## config.mk

```make
export PLATFORM = ihp-sg13g2
export DESIGN_NAME = hrange_lanes
export DESIGN_NICKNAME = d
export VERILOG_FILES = /design/src/rtl/hrange_lanes.sv
export SDC_FILE = /design/constraint.sdc
export NUM_CORES = 1
export LEC_CHECK = 0
export ABC_AREA = 1
export BUFFER_PORTS_ARGS = -buffer_cell sg13g2_buf_2
export CORE_ASPECT_RATIO = 1.1
export CORE_MARGIN = 17
export CORE_UTILIZATION = 50
export DETAILED_ROUTE_END_ITERATION = 8
export PLACE_DENSITY = 0.7
export SLEW_MARGIN = 40
export SYNTH_ARGS = -nofsm -noshare
export SYNTH_HDL_FRONTEND = slang
export SYNTH_SLANG_ARGS = --single-unit
export TNS_END_PERCENT = 10
```

## constraint.sdc

```tcl
create_clock -name _clock -period 5.47 [get_ports _clock]
set_input_delay 0.2735 -clock _clock [delete_from_list [all_inputs] [get_ports _clock]]
set_output_delay 0.2735 -clock _clock [all_outputs]
set_load 0.05 [all_outputs]
```

## src/rtl/hrange_lanes.sv

```systemverilog
// Multi-lane arithmetic range generator: emits base, base+step, ... packed LANES per beat
// over a ready/valid/done handshake, with overflow-safe widened comparisons.
module hrange_lanes #(
    parameter int WIDTH     = 32,
    parameter int LANES     = 2,
    parameter int INCLUSIVE = 0
) (
    input  logic                     _clock,
    input  logic                     _reset,
    input  logic                     _start,
    input  logic signed [WIDTH-1:0]  base,
    input  logic signed [WIDTH-1:0]  limit,
    input  logic signed [WIDTH-1:0]  step,
    input  logic                     _ready,
    output logic                     _valid,
    output logic                     _done,
    output logic [LANES*WIDTH-1:0]   _out,
    output logic [LANES-1:0]         _keep,
    output logic                     _last
);

    // Headroom for cur + LANES*step without wrap-around.
    localparam int AW = WIDTH + $clog2(LANES) + 2;

    typedef enum logic {DONE, RUN} state_t;

    state_t                state;
    logic signed [AW-1:0]  cur;
    logic signed [AW-1:0]  lim_r;
    logic signed [AW-1:0]  step_r;
    logic                  ended;

    logic signed [AW-1:0]  src_cur;
    logic signed [AW-1:0]  src_lim;
    logic signed [AW-1:0]  src_step;
    logic signed [AW-1:0]  lane_v [LANES];
    logic signed [AW-1:0]  next_cur;
    logic [LANES-1:0]      beat_keep;
    logic [LANES*WIDTH-1:0] beat_out;
    logic                  beat_last;

    function automatic logic signed [AW-1:0] ext(input logic signed [WIDTH-1:0] v);
        return {{(AW-WIDTH){v[WIDTH-1]}}, v};
    endfunction

    function automatic logic in_range(input logic signed [AW-1:0] v,
                                      input logic signed [AW-1:0] lim,
                                      input logic signed [AW-1:0] stp);
        if (stp == '0)
            return 1'b0;
        else if (!stp[AW-1])
            return (INCLUSIVE != 0) ? (v <= lim) : (v < lim);
        else
            return (INCLUSIVE != 0) ? (v >= lim) : (v > lim);
    endfunction

    // A start forms its first beat straight from the inputs so it is valid next cycle.
    always_comb begin
        src_cur  = _start ? ext(base)  : cur;
        src_lim  = _start ? ext(limit) : lim_r;
        src_step = _start ? ext(step)  : step_r;
        beat_out = '0;
        lane_v[0]    = src_cur;
        beat_keep[0] = in_range(src_cur, src_lim, src_step);
        for (int k = 1; k < LANES; k++) begin
            lane_v[k]    = lane_v[k-1] + src_step;
            beat_keep[k] = beat_keep[k-1] && in_range(lane_v[k], src_lim, src_step);
        end
        for (int k = 0; k < LANES; k++) begin
            if (beat_keep[k])
                beat_out[k*WIDTH +: WIDTH] = lane_v[k][WIDTH-1:0];
        end
        next_cur  = lane_v[LANES-1] + src_step;
        beat_last = !beat_keep[LANES-1] || !in_range(next_cur, src_lim, src_step);
    end

    always_ff @(posedge _clock) begin
        if (!_reset) begin
            state  <= DONE;
            _valid <= 1'b0;
            _out   <= '0;
            _keep  <= '0;
            _last  <= 1'b0;
            ended  <= 1'b0;
        end else if (_start) begin
            lim_r  <= src_lim;
            step_r <= src_step;
            cur    <= next_cur;
            if (!beat_keep[0]) begin
                state  <= DONE;
                _valid <= 1'b0;
                _out   <= '0;
                _keep  <= '0;
                _last  <= 1'b0;
                ended  <= 1'b0;
            end else begin
                state  <= RUN;
                _valid <= 1'b1;
                _out   <= beat_out;
                _keep  <= beat_keep;
                _last  <= beat_last;
                ended  <= beat_last;
            end
        end else if (state == RUN) begin
            if (_valid && _ready && _last) begin
                state  <= DONE;
                _valid <= 1'b0;
            end else if ((!_valid || _ready) && !ended) begin
                _valid <= 1'b1;
                _out   <= beat_out;
                _keep  <= beat_keep;
                _last  <= beat_last;
                ended  <= beat_last;
                cur    <= next_cur;
            end else if (_valid && _ready) begin
                _valid <= 1'b0;
            end
        end
    end

    assign _done = (state == DONE);

endmodule
```

==> impl_results.md, run 1 <==
* Share of layout cells above drive strength 1 at 0.121
* Critical Path Max Stage Delay at 180 ps
* Slew @ Worst Pin at 533 ps
* Data required time of the worst path at 5710 ps
* Top cell by count, worst path: nand2_2
* Min Tclk post-route at 4920 ps
* Total GRT Usage at 0.115
* Worst-path clk slew at 30 ps
* CTS tree: done
* Die area at 0.0650 mm^2
* Area Growth Syn to Fin at 17.4%
* FF-to-FF setup slack at 610 ps
* Synth warn at 1
* Routability congestion estimate at 0.534
* Peak Freq at 203 MHz
* Failing checks: fanout limit
* Hold Buf Count CTS at 0
* Grt total ovfl at 0
* Final setup vio count at 0
* Cell internal pwr at 3.80 mW
* Worst flop-to-flop path endpoint: _out[56]
* Core area at 0.0477 mm^2
* Clk sinks at 174
* RSZ-0062 raised after global routing: no
* Vias in the first global route at 13,700
* Fillers at 2,745
* WS Path Type: input port to flop
* Psw at 2.16 mW
* Post-Syn Area at 0.0244 mm^2
* Multi-input gate area at 0.0135 mm^2
* Largest net degree at the start of global routing at 17
* Tapcell count at 0
* Clock Root Buffer: buf_8
* Sequential share of the synthesized area at 0.349
* Setup tns final at 0 ps
* Worst Setup End Kind: flop
* Post-CTS Resized at 0
* Number of diodes at 0
* Register bit count reported by yosys at 174
* Via density at 5.61
* Max-slew violations at 0
* Routed WL at 57,000 um
* Comb power frac at 0.411
* Die height at 266 um
* Yosys cell types at 36
* Worst Hold Class: input port to flop
* First-pass GRT wire length at 88,200 um
* Worst Path Arrival at 5160 ps
* Crit-path slowest cell: buf_1
* Mapped Cells at 2,071
* Boundary pin count at 169
* Crit Path Max Fanout at 8
* Register area at 0.00852 mm^2
* Initial Util at 0.512
* CTS Buffer Depth at 3
* Via count at 14,000
* Max-cap violations at 0
* Startpoint Class: input port
* Avg Cell Area, Syn at 11.8 um^2
* Routed WL per cell at 22.8 um
* Pwr per Cell Area at 208 mW/mm^2
* DP Wirelength at 47,300 um
* WHS Path Cells at 3
* Pins over their fanout limit at 1
* Final core occ at 0.601
* Power share of the sequential group at 0.365
* Peak supply drop at 7420 uV
* Worst R2R Path Depth at 53
* H-tree lvl count at 5
* Clock power frac at 0.224
* Final Hold Viols at 0
* Sw Ratio at 0.362
* Rel. slew slack at 0.787
* DRC viols at 0
* Rows at 60
* Max Clock Skew at 9.08 ps
* Leak at 1320 nW
* Final period util at 0.900
* Hold Crit Start: limit[30]
* Clock Latency Late Sink at 380 ps
* Initial antenna violation count at 0
* Status: finished with violations
* Die W at 245 um
* Initial DRT Pass Iterations at 5
* First DRT Iteration DRCs at 814
* CTS buffer count at 49
* Routed Antenna Nets at 0
* Hold worst-path end: lim_r[30]
* RR Startpoint: step_r[0]
* Nets at 2,584
* IO buf count at 168
[power groups by stage]
stage | clock network (mW) | registers, mW | logic, mW
5_1_grt | 1.41 | 2.19 | 2.72
4_1_cts | 1.35 | 2.18 | 2.43
6_report | 1.33 | 2.17 | 2.45
2_1_floorplan | 0 | 2.31 | 1.73
3_5_place_dp | 0 | 2.19 | 2.41
3_3_place_gp | 0 | 2.19 | 2.37
[final cells by class]
| class | count | share of cell area |
|---|---|---|
| tie | 174 | 0.0441 |
| clock inverter | 14 | 0.00266 |
| sequential | 174 | 0.298 |
| inverter | 281 | 0.0547 |
| clock buffer | 49 | 0.0525 |
| multi-input combinational | 1536 | 0.470 |
| timing repair buffer | 268 | 0.0787 |
[placed cells by master, fill, tap and decap left out, types with 84 or more instances in the layout]
cell / instances
nand2_1: 417
nor2_1: 340
inv_1: 291
dfrbpq_1: 174
tiehi: 174
buf_2: 170
a21oi_1: 153
o21ai_1: 118
buf_1: 98
nand3_1: 91
nand2b_1: 84
[synth_stat cells]
library cell,number,area share
buf_16,4,0.0074
nor2_1,340,0.10
a21o_1,12,0.0062
inv_16,1,0.0014
nand2_1,417,0.12
nor2b_1,36,0.013
xnor2_1,48,0.029
nand2b_2,4,0.0024
nor2_2,3,0.0013
mux2_1,9,0.0067
buf_2,7,0.0026
tiehi,1,0.00030
inv_2,2,0.00059
nor3_1,14,0.0052
buf_8,5,0.0048
nand3b_1,10,0.0052
nor3_2,2,0.0013
a21oi_2,10,0.0059
a22oi_1,53,0.024
xor2_1,10,0.0059
a21oi_1,153,0.057
and2_1,16,0.0059
nand2b_1,84,0.031
nand3_1,91,0.034
nand4_1,15,0.0067
dfrbpq_1,174,0.35
inv_1,277,0.062
buf_4,3,0.0018
o21ai_1,118,0.044
nand2_2,61,0.027
or2_1,1,0.00037
nor4_1,17,0.0076
inv_4,1,0.00045
buf_1,60,0.018
and3_1,2,0.0010
a221oi_1,10,0.0059
[flip-flops by register name, indices dropped and copies added, names as in the netlist]
signal and count:
_keep 2, _out 64, _valid 1, cur 35, ended 1, lim_r 35, state 1, step_r 35
[stage by stage]
step / instances / setup WS, ps / area [um^2] / hold slack [ps] / power [mW]
2_1_floorplan: 2244 / 1450 / 25700 / 278 / 4.04
3_3_place_gp: 2431 / 361 / 27100 / 290 / 4.55
3_5_place_dp: 2431 / 223 / 27100 / 293 / 4.60
4_1_cts: 2494 / 605 / 28600 / 31.5 / 5.95
5_1_grt: 2496 / 4.43 / 28600 / 26.8 / 6.32
6_report: 2496 / 549 / 28600 / 65.0 / 5.96
[cells by family (layout without fill, tap and decap cells)]
family / after synthesis / in the layout / synth area share
xor gates and xnor gates: 58 / 58 / 0.0345
and+or+nand+nor: 1113 / 1113 / 0.368
buffers and inverters: 360 / 612 / 0.0988
AOI/OAI and AO/OA: 356 / 356 / 0.142
other: 1 / 174 / 0.000297
DFF: 174 / 174 / 0.349
muxes: 9 / 9 / 0.00669
[routing by layer]
layer / up-vias / track usage / routed length, um
Metal1: 7369 / - / -
Metal2: 6192 / 0.287 / 29800
Metal3: 431 / 0.178 / 24300
Metal4: 6 / 0.00568 / 2920
Metal5: - / 0 / 8
[critical path: cells and delay by family]
| kind | cells | cell delay, ps |
|---|---|---|
| xor gates and xnor gates | 1 | 180 |
| and+or+nand+nor | 44 | 3620 |
| AOI/OAI and AO/OA | 5 | 440 |
| buffers and inverters | 5 | 670 |
[what timing repair did]
item / CTS / global route
setup buffers: 0 / 2
hold endpoints to repair: 0 / 0
endpoints found under the setup margin: 0 / 1
[worst max path at each step]
stage | startpoint | to | slack [ps] | cells past startpoint
global placement | _start | _out[56] | 360 | 55
global route | _start | _out[56] | 4 | 55
detailed placement | _start | _out[56] | 220 | 55
finish | _start | _out[56] | 550 | 55
CTS | _start | _out[55] | 610 | 55
floorplan | _start | ended | 1450 | 55
Note: power is estimated with default switching activity, not from simulation.
==> run 2: changes to the inputs <==
Settings changed: ABC_AREA 1 to not set, PLACE_DENSITY 0.7 to 0.69.
==> run 2 against run 1 <==
  * The flow still finishes with violations (fanout limit)
  * Final area rose by 17%
  * Core utilization down 4.8 points
  * Critical path depth is 32 lower
  * Clock skew increased by 6.1 ps
  * Hold slack better by 18 ps
  * Synthesized cell count grew 12%
  * Sequential power up 4%
  * Total power increased by 22%
  * Largest cell class unchanged
==> impl_results.md, run 2 <==
* Startpoint Class: flop
* Crit Path Max Fanout at 8 (unchanged)
* RSZ-0062 raised after global routing: no
* CP Cell Sequence: xnor2_1, nor2_1, or3_1, a21o_1, a221oi_1, nor2b_1, xnor2_1, nand2b_1, a221oi_1, o21ai_1, o21ai_1, a221oi_1, o21ai_1, a21o_1, a221oi_1, or3_1, a221oi_1, xor2_1, buf_1, a21o_1, o21ai_1, o21ai_1, nand3_1
* H-tree lvl count at 5 (unchanged)
* Pwr per Cell Area at 217 mW/mm^2 (+4.2%)
* Top-count cell post-synth: buf_1
* CTS Buffer Depth at 3 (unchanged)
* Share of layout cells above drive strength 1 at 0.0943 (-0.0271)
* Peak supply drop at 4910 uV (-34%)
* Avg Cell Area, Syn at 13.3 um^2 (+13%)
* Routed Metal4 length at 6240 um (+110%)
* Routed Antenna Nets at 0 (unchanged)
* Clk sinks at 174 (unchanged)
* Max Clock Skew at 15.2 ps (+6.13 ps)
* Final period util at 0.879 (-0.0204)
* IO buf count at 168 (unchanged)
* Boundary pin count at 169 (unchanged)
* Failing checks: fanout limit
* Rel. slew slack at 0.780 (-0.00764)
* Peak Freq at 208 MHz (+2.3%)
* Clock Root Buffer: buf_8
* Data required time of the worst path at 5740 ps (+30 ps)
* Leak at 1860 nW (+42%)
* Hold Crit Start: step[28]
* Top post-synthesis cells by area: dfrbpq_1 (28%), mux2_1 (8.5%), xnor2_1 (7.3%), o21ai_1 (5.0%), buf_1 (4.8%)
* Critical Path Max Stage Delay at 360 ps (+180 ps)
* Max-cap violations at 0 (unchanged)
* Post-Syn Area at 0.0308 mm^2 (+26%)
* Worst Hold Class: input port to flop
* Clock Latency Late Sink at 390 ps (about the same)
* Total GRT Usage at 0.124 (+0.00931)
* Vias in the first global route at 16,700 (+21%)
* Max FFs per register at 64 (unchanged)
* Routed WL per cell at 29.7 um (+30%)
* Yosys top cell by area: dfrbpq_1
* Final core occ at 0.553 (-0.0482)
* Routed WL at 76,600 um (+34%)
* Max-slew violations at 0 (unchanged)
* Via count at 17,300 (+24%)
* Hold Buf Count CTS at 0 (unchanged)
* Worst Path Arrival at 5080 ps (-80 ps)
* Worst-path clk slew at 40 ps (about the same)
* Tapcell count at 0 (unchanged)
* Grt total ovfl at 0 (unchanged)
* Die area at 0.0796 mm^2 (+23%)
* Most frequent cells after synthesis: buf_1 (203), nand2_1 (202), dfrbpq_1 (174)
* Wl on Metal2 at 37,600 um (+26%)
* Area Growth Syn to Fin at 8.94%
* Largest Register: _out
* Slew @ Worst Pin at 552 ps (+19.2 ps)
* Status: finished with violations
* Synth top area share at 0.277 (-0.0725)
* Die height at 294 um (+11%)
* Min Tclk post-route at 4810 ps (-112 ps)
* Pins over their fanout limit at 1 (unchanged)
* Metal3 WL at 32,600 um (+34%)
* Rows at 68 (+13%)
* Largest net degree at the start of global routing at 17 (unchanged)
* Yosys cell types at 38 (+5.6%)
* Worst Setup End Kind: flop
* Most frequent cells in the layout: nand2_1 (202), dfrbpq_1 (174), tiehi (174), buf_2 (172), o21ai_1 (171)
* Initial DRT Pass Iterations at 6 (+1)
* Crit-path slowest cell: o21ai_1
* Register bit count reported by yosys at 174 (unchanged)
* First-pass GRT wire length at 116,000 um (+32%)
* First DRT Iteration DRCs at 1,283 (+58%)
* Worst R2R Path Depth at 23 (-57%)
* Initial Util at 0.507 (-0.00449)
* WS Path Type: flop to flop
* RR Startpoint: cur[1]
* DRC viols at 0 (unchanged)
* Worst flop-to-flop path endpoint: ended
* Final setup vio count at 0 (unchanged)
* WHS Path Cells at 2 (-1)
* Sequential share of the synthesized area at 0.277 (-0.0725)
* Initial antenna violation count at 0 (unchanged)
* Final Hold Viols at 0 (unchanged)
* Via density at 6.72 (+20%)
* Hold worst-path end: step_r[28]
* CTS buffer count at 49 (unchanged)
* CTS tree: done
* Mapped Cells at 2,314 (+12%)
* FF-to-FF setup slack at 660 ps (+50 ps)
* Core area at 0.0607 mm^2 (+27%)
* Post-CTS Resized at 0 (unchanged)
* Number of diodes at 0 (unchanged)
* Die W at 271 um (+11%)
* Most common cell after layout, fill and taps aside: nand2_1
* Nets at 2,666 (+3.2%)
* DP Wirelength at 63,200 um (+34%)
* Setup tns final at 0 ps (unchanged)
* Synth warn at 1 (unchanged)
* # Post-CTS Setup Buffers at 0 (unchanged)
* Routability congestion estimate at 0.534 (+0.15%)
* Ys flop type: dfrbpq_1
==> run 2: logic make-up (layout without fill, tap and decap cells) <==
logic type | after synthesis | count (layout) | share of synthesized area
other cells | 1 | 174 | 0.000236
xor+xnor | 182 | 182 | 0.0858
compound gates | 549 | 549 | 0.189
flops | 174 | 174 | 0.277
simple gates | 920 | 920 | 0.264
buf+inv | 342 | 433 | 0.0984
mux | 146 | 146 | 0.0861
==> run 2: metrics by stage <==
| stage | setup WS, ps | instance area (um^2) | power (mW) | hold WS [ps] | instances |
|---|---|---|---|---|---|
| final | 660 | 33500 | 7.27 | 83.1 | 2578 |
| after global routing | 225 | 33500 | 7.71 | 40.8 | 2578 |
| after CTS | 730 | 33500 | 7.23 | 48.1 | 2578 |
| after detailed placement | 404 | 32000 | 5.86 | 278 | 2515 |
| after global placement | 530 | 32000 | 5.80 | 275 | 2515 |
| after floorplan | 1520 | 32000 | 5.16 | 260 | 2487 |
==> run 2: critical path: cells and delay by family, from the launching register on <==
family,cells,cell delay [ps]
AOI/OAI and AO/OA,13,2710
DFF,1,280
buffers and inverters,1,180
and+or+nand+nor,6,960
xor gates and xnor gates,3,560
==> run 2: worst max-delay path by stage <==
stage / from / to / depth (start not counted)
final: cur[1] / ended / 23
after detailed placement: _start / ended / 26
after global routing: cur[1] / ended / 23
after CTS: cur[1] / ended / 23
after floorplan: _start / ended / 32
after global placement: _start / ended / 26
==> run 2: per-layer routing <==
metal | track usage | part of all wire | up-vias
Metal5 | 0 | 0.00093 | -
Metal4 | 0.00931 | 0.081 | 15
Metal3 | 0.190 | 0.43 | 813
Metal2 | 0.312 | 0.49 | 8058
Metal1 | - | - | 8435
==> run 2: power by group <==
part,switching (mW),internal [mW]
combinational,2.31,1.37
clock,0.473,0.877
sequential,0.135,2.11
==> run 2: final cells by class <==
type,count,area [um^2]
clock inverters,14,76.2
repair buffers,323,2690
clock buffers,49,1500
flip-flops and latches,174,8520
multi-input cells,1797,19200
tie cells,174,1260
inverters,47,258
fillers,3504,27200
==> run 3: changes to the inputs <==
--- a/config.mk
+++ b/config.mk
@@ -7,3 +7,2 @@
 export LEC_CHECK = 0
-export BUFFER_PORTS_ARGS = -buffer_cell sg13g2_buf_2
 export CORE_ASPECT_RATIO = 1.1
@@ -12,3 +11,4 @@
 export DETAILED_ROUTE_END_ITERATION = 8
-export PLACE_DENSITY = 0.69
+export DONT_BUFFER_PORTS = 1
+export PLACE_DENSITY = 0.66
 export SLEW_MARGIN = 40
--- a/constraint.sdc
+++ b/constraint.sdc
@@ -3,2 +3,2 @@
 set_output_delay 0.2735 -clock _clock [all_outputs]
-set_load 0.05 [all_outputs]
+set_load 0.01 [all_outputs]
==> run 3 against run 2 <==
  * The flow finishes with violations (hold timing, fanout limit)
  * Maximum frequency fell by 4.3%
  * Hold slack got worse by 90 ps
  * Die area stayed put
  * Wire length fell by 0.56%
  * Final area decreased by 2.4%
  * Critical endpoint unchanged
  * Largest cell class unchanged
  * Largest power group unchanged
  * Highest routed layer unchanged
==> impl_results.md, run 3 (synthesized netlist as in run 2, its figures left out) <==
* Status: finished with violations
* Failing checks: hold timing, fanout limit
* Worst Path Arrival at 5290 ps (+210 ps)
* Slew @ Worst Pin at 545 ps (-7.19 ps)
* Min Tclk post-route at 5030 ps (+218 ps)
* Routed WL per cell at 31.3 um (+5.4%)
* H-tree lvl count at 5 (unchanged)
* Crit-path slowest cell: a221oi_1
* DRC viols at 0 (unchanged)
* Largest net degree at the start of global routing at 162 (+145)
* Grt total ovfl at 0 (unchanged)
* Max-cap violations at 0 (unchanged)
* Via count at 16,700 (-3.3%)
* First-pass GRT wire length at 115,000 um (-0.83%)
* CTS tree: done
* Total GRT Usage at 0.124 (-0.000216)
* Number of diodes at 0 (unchanged)
* Leak at 1910 nW (+2.7%)
* Final core occ at 0.539 (-0.0133)
* Grt Metal3 use at 0.188 (-0.00120)
* CTS Buffer Depth at 3 (unchanged)
* Largest Register: _out
* Core area at 0.0607 mm^2 (unchanged)
* Share of layout cells above drive strength 1 at 0.0288 (-0.0655)
* Routed Antenna Nets at 0 (unchanged)
* Data required time of the worst path at 5730 ps (about the same)
* Clk sinks at 174 (unchanged)
* Max Clock Skew at 15.0 ps (-0.211 ps)
* Via density at 6.88 (+2.4%)
* Most frequent cells in the layout: nand2_1 (202), dfrbpq_1 (174), tiehi (174), o21ai_1 (171), nor2_1 (170)
* Worst-path clk slew at 40 ps (about the same)
* Startpoint Class: flop
* Routed WL at 76,100 um (-0.56%)
* Final setup vio count at 0 (unchanged)
* RSZ-0062 raised after global routing: no
* Die W at 271 um (unchanged)
* Clock Root Buffer: buf_8
* IO buf count at 0 (-100%)
* Most common cell after layout, fill and taps aside: nand2_1
* Initial DRT Pass Iterations at 5 (-1)
* Critical Path Max Stage Delay at 320 ps (-40 ps)
* Vias in the first global route at 16,100 (-3.4%)
* Worst Setup End Kind: flop
* Nets at 2,521 (-5.4%)
* Grt Metal2 use at 0.314 (+0.00206)
* Tapcell count at 0 (unchanged)
* Pins over their fanout limit at 1 (unchanged)
* DP Wirelength at 59,900 um (-5.1%)
* WS Path Type: flop to flop
* Fillers at 3,494 (-0.29%)
* Rel. slew slack at 0.783 (+0.00287)
* Routability congestion estimate at 0.532 (-0.37%)
* Initial antenna violation count at 0 (unchanged)
* Area Growth Syn to Fin at 6.32%
* Initial Util at 0.507 (unchanged)
* Worst hold margin at -6.72 ps (-89.8 ps)
* Final Hold Viols at 7 (+7)
* CTS buffer count at 49 (unchanged)
* Rows at 68 (unchanged)
* Die area at 0.0796 mm^2 (unchanged)
* Max-slew violations at 0 (unchanged)
* Peak supply drop at 5140 uV (+4.6%)
* Worst Hold Class: input port to flop
* Boundary pin count at 169 (unchanged)
* Final period util at 0.919 (+0.0398)
* Crit Path Max Fanout at 8 (unchanged)
* GR Util Metal4 at 0.00780 (-0.00152)
* Top cell by count, worst path: buf_1
* Setup tns final at 0 ps (unchanged)
* Clock Latency Late Sink at 390 ps (about the same)
* Max FFs per register at 64 (unchanged)
* Pwr per Cell Area at 215 mW/mm^2 (-0.95%)
* GR peak layer: Metal2
* Die height at 294 um (unchanged)
* First DRT Iteration DRCs at 1,293 (+0.78%)
* Peak Freq at 199 MHz (-4.3%)
-- run 3: changes by cell type in the layout (fill, tap and decap cells not counted), sizes merged --
cell	previous run	this run
buf	372	162
dlygate4sd3	0	65
-- run 3: what timing repair did --
action / 4_1_cts / 5_1_grt
hold buffers: 64 / 1
resized for setup: 0 / 0
setup buffers: 0 / 2
hold endpoints to repair: 83 / 1
endpoints found under the setup margin: 0 / 1
-- run 3: per-layer routing --
layer,wire (um),share of wire,up-vias
Metal1,-,-,8141
Metal2,38800,0.51,7868
Metal3,32500,0.43,728
Metal4,4760,0.062,8
Metal5,66,0.00087,-
-- run 3: worst paths after layout --
kind | startpoint | end | cells after the start | slack [ps]
min | _reset | _out[45] | 1 | -7
max | cur[1] | ended | 29 | 440
min reg2reg | cur[30] | cur[30] | 2 | 290
max reg2reg | cur[1] | ended | 29 | 440
-- run 3: final cells by class --
cell class                      count  area [um^2]  area share
Timing Repair Buffer              178         1880      0.0575
Sequential cell                   174         8520       0.260
Clock inverter                     14         76.2     0.00233
Tie cell                          174         1260      0.0386
Multi-Input combinational cell   1797        19200       0.587
Inverter                           47          258     0.00787
Clock buffer                       49         1500      0.0459
-- run 3: critical path, delay by kind of cell (launching register included) --
kind,cells,cell delay (ps)
AND/OR/NAND/NOR,13,1990
buffers and inverters,6,850
AO/OA/AOI/OAI,8,1460
XOR/XNOR,2,340
flip-flops,1,240
-- run 3: power by group --
| group | switching (mW) | internal, mW |
|---|---|---|
| combinational | 2.09 | 1.31 |
| clock | 0.463 | 0.877 |
| sequential | 0.178 | 2.11 |
| total | 2.73 | 4.30 |
-- run 3: per-stage QoR --
stage          hold WS [ps]  cell area, um^2  total power [mW]  setup WS (ps)  cells
2_1_floorplan           260            32000              5.02           1520   2487
3_3_place_gp            274            30100              5.50            571   2299
4_1_cts                2.55            32700              6.97            519   2426
5_1_grt                21.5            32700              7.45           8.04   2433
6_report              -6.72            32700              7.03            443   2433
3_5_place_dp            277            30100              5.57            328   2299
